## config.mk

```make
export PLATFORM = asap7
export DESIGN_NAME = ip_tx
export DESIGN_NICKNAME = d
export VERILOG_FILES = /design/src/rtl/ip_tx.sv
export SDC_FILE = /design/constraint.sdc
export NUM_CORES = 1
export LEC_CHECK = 0
export BUFFER_PORTS_ARGS = -buffer_cell BUFx4_ASAP7_75t_R
export CORE_MARGIN = 1.2
export CORE_UTILIZATION = 40
export CORNER = TC
export DETAILED_ROUTE_END_ITERATION = 8
export PLACE_DENSITY = 0.6
export SKIP_CTS_REPAIR_TIMING = 1
export SLEW_MARGIN = 25
export SYNTH_ARGS = -nofsm -noshare
export SYNTH_HDL_FRONTEND = slang
export SYNTH_SLANG_ARGS = --single-unit
```

## constraint.sdc

```tcl
# times in ps, capacitances in fF
create_clock -name i_clk -period 2130 [get_ports i_clk]
set_input_delay 319.5 -clock i_clk [delete_from_list [all_inputs] [get_ports i_clk]]
set_output_delay 319.5 -clock i_clk [all_outputs]
set_load 0.5 [all_outputs]
```

## src/rtl/ip_tx.sv

```systemverilog
// IPv4 transmit framer: selects an ICMP or UDP payload stream, prepends a
// 20-byte IPv4 header with computed checksum and emits the packet toward the MAC.
module ip_tx #(
    parameter logic [31:0] P_ST_TARGET_IP = {8'd192, 8'd168, 8'd1, 8'd0},
    parameter logic [31:0] P_ST_SOURCE_IP = {8'd192, 8'd168, 8'd1, 8'd1},
    parameter logic [7:0]  P_TTL          = 8'd64
) (
    input  logic        i_clk,
    input  logic        i_rst,
    input  logic [31:0] i_target_ip,
    input  logic        i_target_valid,
    input  logic [31:0] i_source_ip,
    input  logic        i_source_valid,
    input  logic [7:0]  i_udp_data,
    input  logic [15:0] i_udp_len,
    input  logic        i_udp_last,
    input  logic        i_udp_valid,
    output logic        o_udp_ready,
    input  logic [7:0]  i_icmp_data,
    input  logic [15:0] i_icmp_len,
    input  logic        i_icmp_last,
    input  logic        i_icmp_valid,
    output logic        o_icmp_ready,
    output logic [7:0]  o_mac_data,
    output logic        o_mac_last,
    output logic        o_mac_valid,
    output logic [2:0]  o_dbg_state
);

    typedef enum logic [2:0] {
        IDLE    = 3'd0,
        CSUM0   = 3'd1,
        CSUM1   = 3'd2,
        HEADER  = 3'd3,
        PAYLOAD = 3'd4
    } state_t;

    state_t      state_q, state_d;
    logic [31:0] target_ip_q, source_ip_q;
    logic [15:0] id_q;
    logic        sel_icmp_q;
    logic [15:0] len_q, pkt_id_q, pay_cnt_q, csum_q;
    logic [7:0]  proto_q;
    logic [31:0] src_q, dst_q, sum_q;
    logic [4:0]  hdr_cnt_q;

    logic [15:0] tot_len;
    logic [31:0] sum_words;
    logic [16:0] fold1;
    logic [15:0] fold2;
    logic [7:0]  hdr_byte;
    logic        in_ready, in_valid, accept, last_acc, any_req;
    logic [7:0]  in_data;
    logic        unused_last;

    // i_*_last is deliberately ignored: the captured length decides where the packet ends.
    assign unused_last = i_udp_last ^ i_icmp_last;

    assign o_dbg_state = state_q;
    assign any_req     = i_icmp_valid | i_udp_valid;
    assign tot_len     = len_q + 16'd20;

    assign sum_words = 32'h0000_4500 + {16'b0, tot_len} + {16'b0, pkt_id_q}
                     + 32'h0000_4000 + {16'b0, P_TTL, proto_q}
                     + {16'b0, src_q[31:16]} + {16'b0, src_q[15:0]}
                     + {16'b0, dst_q[31:16]} + {16'b0, dst_q[15:0]};
    assign fold1 = {1'b0, sum_q[15:0]} + {1'b0, sum_q[31:16]};
    assign fold2 = fold1[15:0] + {15'b0, fold1[16]};

    // Handshake: a payload byte moves on a cycle where the selected valid and ready
    // are both 1; ready depends only on state/count, never on valid.
    assign in_ready     = (state_q == PAYLOAD) && (pay_cnt_q != len_q);
    assign o_icmp_ready = in_ready && sel_icmp_q;
    assign o_udp_ready  = in_ready && !sel_icmp_q;
    assign in_valid     = sel_icmp_q ? i_icmp_valid : i_udp_valid;
    assign in_data      = sel_icmp_q ? i_icmp_data : i_udp_data;
    assign accept       = in_ready && in_valid;
    assign last_acc     = accept && (pay_cnt_q == len_q - 16'd1);

    always_comb begin
        hdr_byte = 8'h00;
        case (hdr_cnt_q)
            5'd0:    hdr_byte = 8'h45;
            5'd1:    hdr_byte = 8'h00;
            5'd2:    hdr_byte = tot_len[15:8];
            5'd3:    hdr_byte = tot_len[7:0];
            5'd4:    hdr_byte = pkt_id_q[15:8];
            5'd5:    hdr_byte = pkt_id_q[7:0];
            5'd6:    hdr_byte = 8'h40;
            5'd7:    hdr_byte = 8'h00;
            5'd8:    hdr_byte = P_TTL;
            5'd9:    hdr_byte = proto_q;
            5'd10:   hdr_byte = csum_q[15:8];
            5'd11:   hdr_byte = csum_q[7:0];
            5'd12:   hdr_byte = src_q[31:24];
            5'd13:   hdr_byte = src_q[23:16];
            5'd14:   hdr_byte = src_q[15:8];
            5'd15:   hdr_byte = src_q[7:0];
            5'd16:   hdr_byte = dst_q[31:24];
            5'd17:   hdr_byte = dst_q[23:16];
            5'd18:   hdr_byte = dst_q[15:8];
            5'd19:   hdr_byte = dst_q[7:0];
            default: hdr_byte = 8'h00;
        endcase
    end

    always_comb begin
        state_d = state_q;
        case (state_q)
            IDLE:    if (any_req) state_d = CSUM0;
            CSUM0:   state_d = CSUM1;
            CSUM1:   state_d = HEADER;
            HEADER:  if (hdr_cnt_q == 5'd19) state_d = (len_q == 16'd0) ? IDLE : PAYLOAD;
            PAYLOAD: if (last_acc) state_d = IDLE;
            default: state_d = IDLE;
        endcase
    end

    always_ff @(posedge i_clk or posedge i_rst) begin
        if (i_rst) begin
            state_q <= IDLE;
        end else begin
            state_q <= state_d;
        end
    end

    // Configuration registers; a capture on the same edge sees the old value.
    always_ff @(posedge i_clk or posedge i_rst) begin
        if (i_rst) begin
            target_ip_q <= P_ST_TARGET_IP;
            source_ip_q <= P_ST_SOURCE_IP;
        end else begin
            if (i_target_valid) target_ip_q <= i_target_ip;
            if (i_source_valid) source_ip_q <= i_source_ip;
        end
    end

    always_ff @(posedge i_clk or posedge i_rst) begin
        if (i_rst) begin
            id_q        <= 16'd0;
            sel_icmp_q  <= 1'b0;
            len_q       <= 16'd0;
            pkt_id_q    <= 16'd0;
            proto_q     <= 8'd0;
            src_q       <= 32'd0;
            dst_q       <= 32'd0;
            sum_q       <= 32'd0;
            csum_q      <= 16'd0;
            hdr_cnt_q   <= 5'd0;
            pay_cnt_q   <= 16'd0;
            o_mac_data  <= 8'd0;
            o_mac_last  <= 1'b0;
            o_mac_valid <= 1'b0;
        end else begin
            o_mac_data  <= 8'd0;
            o_mac_last  <= 1'b0;
            o_mac_valid <= 1'b0;
            case (state_q)
                IDLE: begin
                    hdr_cnt_q <= 5'd0;
                    pay_cnt_q <= 16'd0;
                    if (any_req) begin
                        sel_icmp_q <= i_icmp_valid;
                        len_q      <= i_icmp_valid ? i_icmp_len : i_udp_len;
                        proto_q    <= i_icmp_valid ? 8'd1 : 8'd17;
                        src_q      <= source_ip_q;
                        dst_q      <= target_ip_q;
                        pkt_id_q   <= id_q;
                    end
                end
                CSUM0: sum_q <= sum_words;
                CSUM1: csum_q <= ~fold2;
                HEADER: begin
                    o_mac_valid <= 1'b1;
                    o_mac_data  <= hdr_byte;
                    hdr_cnt_q   <= hdr_cnt_q + 5'd1;
                    if (hdr_cnt_q == 5'd19 && len_q == 16'd0) begin
                        o_mac_last <= 1'b1;
                        id_q       <= id_q + 16'd1;
                    end
                end
                PAYLOAD: begin
                    if (accept) begin
                        o_mac_valid <= 1'b1;
                        o_mac_data  <= in_data;
                        pay_cnt_q   <= pay_cnt_q + 16'd1;
                        if (last_acc) begin
                            o_mac_last <= 1'b1;
                            id_q       <= id_q + 16'd1;
                        end
                    end
                end
                default: ;
            endcase
        end
    end

endmodule

```

* Word-level counts from Yosys, hierarchy flattened
Index checks and enable logic that the tools add are counted.
Cells by class: bitwise gates (word level) 2, reduce and logical (&&, ||, !) cells 18, multiplexer cells 25, eq/ne operators 28, add/subtract/negate cells 15
Operators by type and width (number):
- one-hot mux 8 bit (17 select lines) | 1
- 2-to-1 mux 16 bit | 5
- one-hot mux 16 bit (2 select lines) | 2
- equality test 5 x 4 -> 1 bit (second input constant) | 8
- adder 16 x 1 -> 16 bit (second input constant) | 2
- adder 23 x 16 -> 24 bit | 1
- adder 22 x 16 -> 23 bit | 1
- adder 21 x 16 -> 22 bit | 1
- adder 20 x 16 -> 21 bit | 1
- adder 19 x 15 -> 20 bit | 1
- equality test 5 bit (second input constant) | 4
- adder 18 x 15 -> 19 bit (second input constant) | 1
- adder 17 x 16 -> 18 bit | 1
- adder 15 x 16 -> 17 bit (first input constant) | 1
- adder 16 x 16 -> 17 bit | 1
- adder 16 x 1 -> 16 bit | 1
- adder 16 x 5 -> 16 bit (second input constant) | 1
- equality test 16 bit | 1
- zero test 16 bit | 1
- 2-to-1 mux 8 bit | 2
- inequality test 16 bit | 1
- inverter 16 bit | 1
- one-hot mux 8 bit (2 select lines) | 1
- subtractor 16 x 1 -> 16 bit (second input constant) | 1
- other kinds (23) | 47
Storage, ports and cells: register bits 267, word-level logic and storage cells 105, output and inout port bits 15, input bits 120

* Logic depth before layout (Yosys ltp)
word-level depth 9, depth in mapped cells 18, gate-level depth less buffers 17

* Worst setup path before layout
Ideal clock, no wire load.
path kind register to register, start point register len_q[3], end point register sum_q[17], stages on the path, launching flop included 17, setup time 8.0 ps, required time 2122.0 ps, period minus slack after synthesis 753.0 ps, path buffers 0, path slack 1377.0 ps, data arrival time 745.0 ps, cell sequence DFFASRHQNx1 > OA21x2 > OR4x2 > OR4x2 > OR3x2 > XNOR2x2 > FAx1 > FAx1 > INVx1 > FAx1 > FAx1 > AND2x2 > MAJx2 > MAJx2 > OR4x1 > OA211x2 > AND3x1
Between the ends: word-level cells in the longest chain between the ends 9
RTL lines:
- start, declared | RTL line 42 | logic [15:0] len_q, pkt_id_q, pay_cnt_q, csum_q;
- start signal, assigned | RTL line 164 | len_q <= i_icmp_valid ? i_icmp_len : i_udp_len;
- adder 16 x 5 -> 16 bit | RTL line 61 | assign tot_len = len_q + 16'd20;
- adder 15 x 16 -> 17 bit | RTL line 63 | assign sum_words = 32'h0000_4500 + {16'b0, tot_len} + {16'b0, pkt_id_q}
- adder 17 x 16 -> 18 bit | RTL line 63
- adder 18 x 15 -> 19 bit | RTL line 64 | + 32'h0000_4000 + {16'b0, P_TTL, proto_q}
- adder 19 x 15 -> 20 bit | RTL line 64
- adder 20 x 16 -> 21 bit | RTL line 65 | + {16'b0, src_q[31:16]} + {16'b0, src_q[15:0]}
- adder 21 x 16 -> 22 bit | RTL line 65
- adder 22 x 16 -> 23 bit | RTL line 66 | + {16'b0, dst_q[31:16]} + {16'b0, dst_q[15:0]};
- adder 23 x 16 -> 24 bit | RTL line 66
- end signal, assigned | RTL line 171 | CSUM0: sum_q <= sum_words;
- end, declared | RTL line 44 | logic [31:0] src_q, dst_q, sum_q;
Every way passes these cells. A chain may end at the register's enable or synchronous reset.

* Worst setup path after layout
start point register len_q[4], end point register sum_q[17]
The elaborated chain is that of the path after synthesis.

==> metrics.txt <==
unrepaired setup endpoints after global routing no; most numerous cell on the critical path FAx1; most frequent cell after synthesis DFFASRHQNx1; Fin. Hold Viols 0; r2r setup slk 1278 ps; DRC 0; CP max FO 9; Die Span Y 26.2 um; Peak supply drop 574 uV; FF-to-FF End sum_q[17]; CP Depth 16; clk buf depth 3; remaining global-route overflow 0; ANT cells 0; Inserted Clock Buffers 16; Compound-Gate Fraction of Synth Area 19.9%; CP Capture Type flip-flop; WL final 5200 um; Final min period 852 ps; gr usage total 9.08%; Mapped Area 226 um2; htree depth 1; main combinational cell family by area after synthesis compound AO/OA/AOI/OAI gates; Post-Syn Area per Cell 0.150 um2; Required @ worst endpoint 2209 ps; PwrDens 999 nW/um2; post-synthesis sequential area ratio 41.6%; vias post-DR 14900; setup violators final 0; Hold Crit Class flip-flop to flip-flop; Clock Sink Count 248; most frequent cells after synthesis DFFASRHQNx1, NAND2x1, INVx1; worst path cell trace OA21x2 > OR4x2 > OR4x2 > OR3x2 > XNOR2x2 > FAx1 > FAx1 > INVx1 > FAx1 > FAx1 > AND2x2 > MAJx2 > MAJx2 > OR4x1 > OA211x2 > AND3x1; Port Buf Inserts 132; Most used DFF post-synth DFFASRHQNx1; CTS root buffer BUFx8; first-pass GRT wire length 7800 um; delay-heaviest family, CP adder cells; layout cell share with drive strength beyond 1 32.1%; Crit path largest cell delay 100 ps; Final period util 40.0%; Final GP Congestion 0.651; synth unique cells 45; largest net degree at the start of global routing 92; Slowest cell on crit path FAx1; vias in the first global route 13300; Core Area 557 um2; mean routed wirelength per cell 2.59 um; die area 684 um2; FF+latch area 94.0 um2; top post-synthesis cells by area DFFASRHQNx1, OA21x2, FAx1; max cap viols 0; Synth-to-Final Area Change 13.7%; WP buf/inv 1; Final Power 256 uW; CP Class flip-flop to flip-flop; DR pass1 iterations 4; status finished, final reports clean; hpwl dp 4100 um; routed vias/inst 7.44; Die Wd 26.2 um; Top Ports 135; Slew Limit Fails 0; final net count 2011; worst setup path end sum_q[17]; worst setup path startpoint len_q[4]; arrival time at the worst endpoint 931 ps; XOR/XNOR Fraction of Synth Area 7.51%; CTS tree built; area share of the largest cell type after synthesis 41.6%; Mapped Cells 1502; adder-cell area share of the yosys netlist 6.58%; asr flop ratio synth 100%; final hold slack 56.6 ps; multi-input gate area in the final layout 118 um2; Lkg Pwr 0.222 uW; fmax 1170 MHz; Seq cells post-synth 248; initial DRC count 458; clk slew on worst S/H paths 17 ps; Clk Latency, worst-skew pair 87 ps; reg2reg path depth 16; Yosys warnings 1; setup TNS 0 ps; worst flop-to-flop path startpoint len_q[4]; clk_skew 8.39 ps; fillers 2817; row count 87; Initial Utilization 40.5%; leading area contributor after synthesis DFFASRHQNx1; CP Launch Type flip-flop; Relative slew margins 23.4%; Simple-Gate Fraction of Synth Area 18.3%; Slew @ Worst Pin 245 ps; post-route ant nets 0
[routing by layer]
metal	vias to the layer above	routed length, um	global-route usage (%)
M7	-	0	0
M6	0	0	0
M5	0	138	1.57
M3	872	2510	18.0
M1	5294	-	-
M2	8641	2050	22.8
M4	111	501	2.12
[state kept, by name, summed over array words and instances (netlist names)]
signal / cells
src_q: 32
pay_cnt_q: 16
len_q: 16
sel_icmp_q: 1
source_ip_q: 32
pkt_id_q: 16
hdr_cnt_q: 5
id_q: 16
o_dbg_state: 3
sum_q: 19
dst_q: 32
target_ip_q: 32
proto_q: 2
o_mac_valid: 1
o_mac_data: 8
o_mac_last: 1
csum_q: 16
[worst reg2reg max path: stages (launching register included)]
cell,delay [ps]
DFFASRHQNx1,95
OA21x2,40
OR4x2,54
OR4x2,53
OR3x2,45
XNOR2x2,38
FAx1,75
FAx1,36
INVx1,22
FAx1,83
FAx1,100
AND2x2,43
MAJx2,30
MAJx2,33
OR4x1,38
OA211x2,39
AND3x1,19
[per-stage QoR]
stage / setup slack [ps] / instance area (um2) / utilization (%) / std cells
3_3_place_gp: 1295 / 249 / 44.7 / 1976
5_1_grt: 1253 / 257 / 46.1 / 2006
2_1_floorplan: 849 / 237 / - / 1749
6_report: 1278 / 257 / 46.1 / 2006
4_1_cts: 1285 / 255 / 45.8 / 2002
3_5_place_dp: 1290 / 249 / 44.7 / 1976
[kinds of logic after synthesis]
family	count (synthesis)
other	1
buffers and inverters	239
AO/OA/AOI/OAI	382
AND/OR/NAND/NOR	451
flip-flops	248
XOR/XNOR	105
adder cells (fa/ha/maj)	76
[layout make-up]
class	count	area share, %
multi-input combinational	1014	46.0
sequential	248	36.6
timing repair buffer	144	6.14
tie	248	4.23
inverter	152	2.62
clock buffer	22	2.25
tap	174	1.98
clock inverter	4	0.136
[worst min path at each step]
stage / startpoint / to / slack [ps] / cells past startpoint
after floorplan: sum_q[1] / sum_q[1] / 55 / 1
after global placement: sum_q[1] / sum_q[1] / 57 / 1
after detailed placement: sum_q[1] / sum_q[1] / 57 / 1
after CTS: sum_q[1] / sum_q[1] / 57 / 1
after global routing: sum_q[1] / sum_q[1] / 58 / 1
final: sum_q[1] / sum_q[1] / 57 / 1
[where the power goes]
part	internal [uW]	switching [uW]	total [uW]
clock network	57.5	49.7	107
logic	18.5	16.5	35.2
registers	108	6.18	114
total	184	72.4	256
[cells in the final DEF (no fill, tap or decap), types with 15 or more instances in the layout]
master	n
DFFASRHQNx1	248
TIEHIx1	248
NAND2x1	153
INVx1	149
OA21x2	136
BUFx4	132
AND2x2	94
FAx1	67
XNOR2x2	61
AOI21x1	57
AND3x1	54
AO21x1	43
XOR2x2	36
OR3x1	35
NOR2x1	31
OA22x2	31
OAI21x1	27
OAI22x1	27
OR4x1	20
AOI22x1	17
AND4x1	17
OR2x2	15
(Power assumes the default switching activity.)
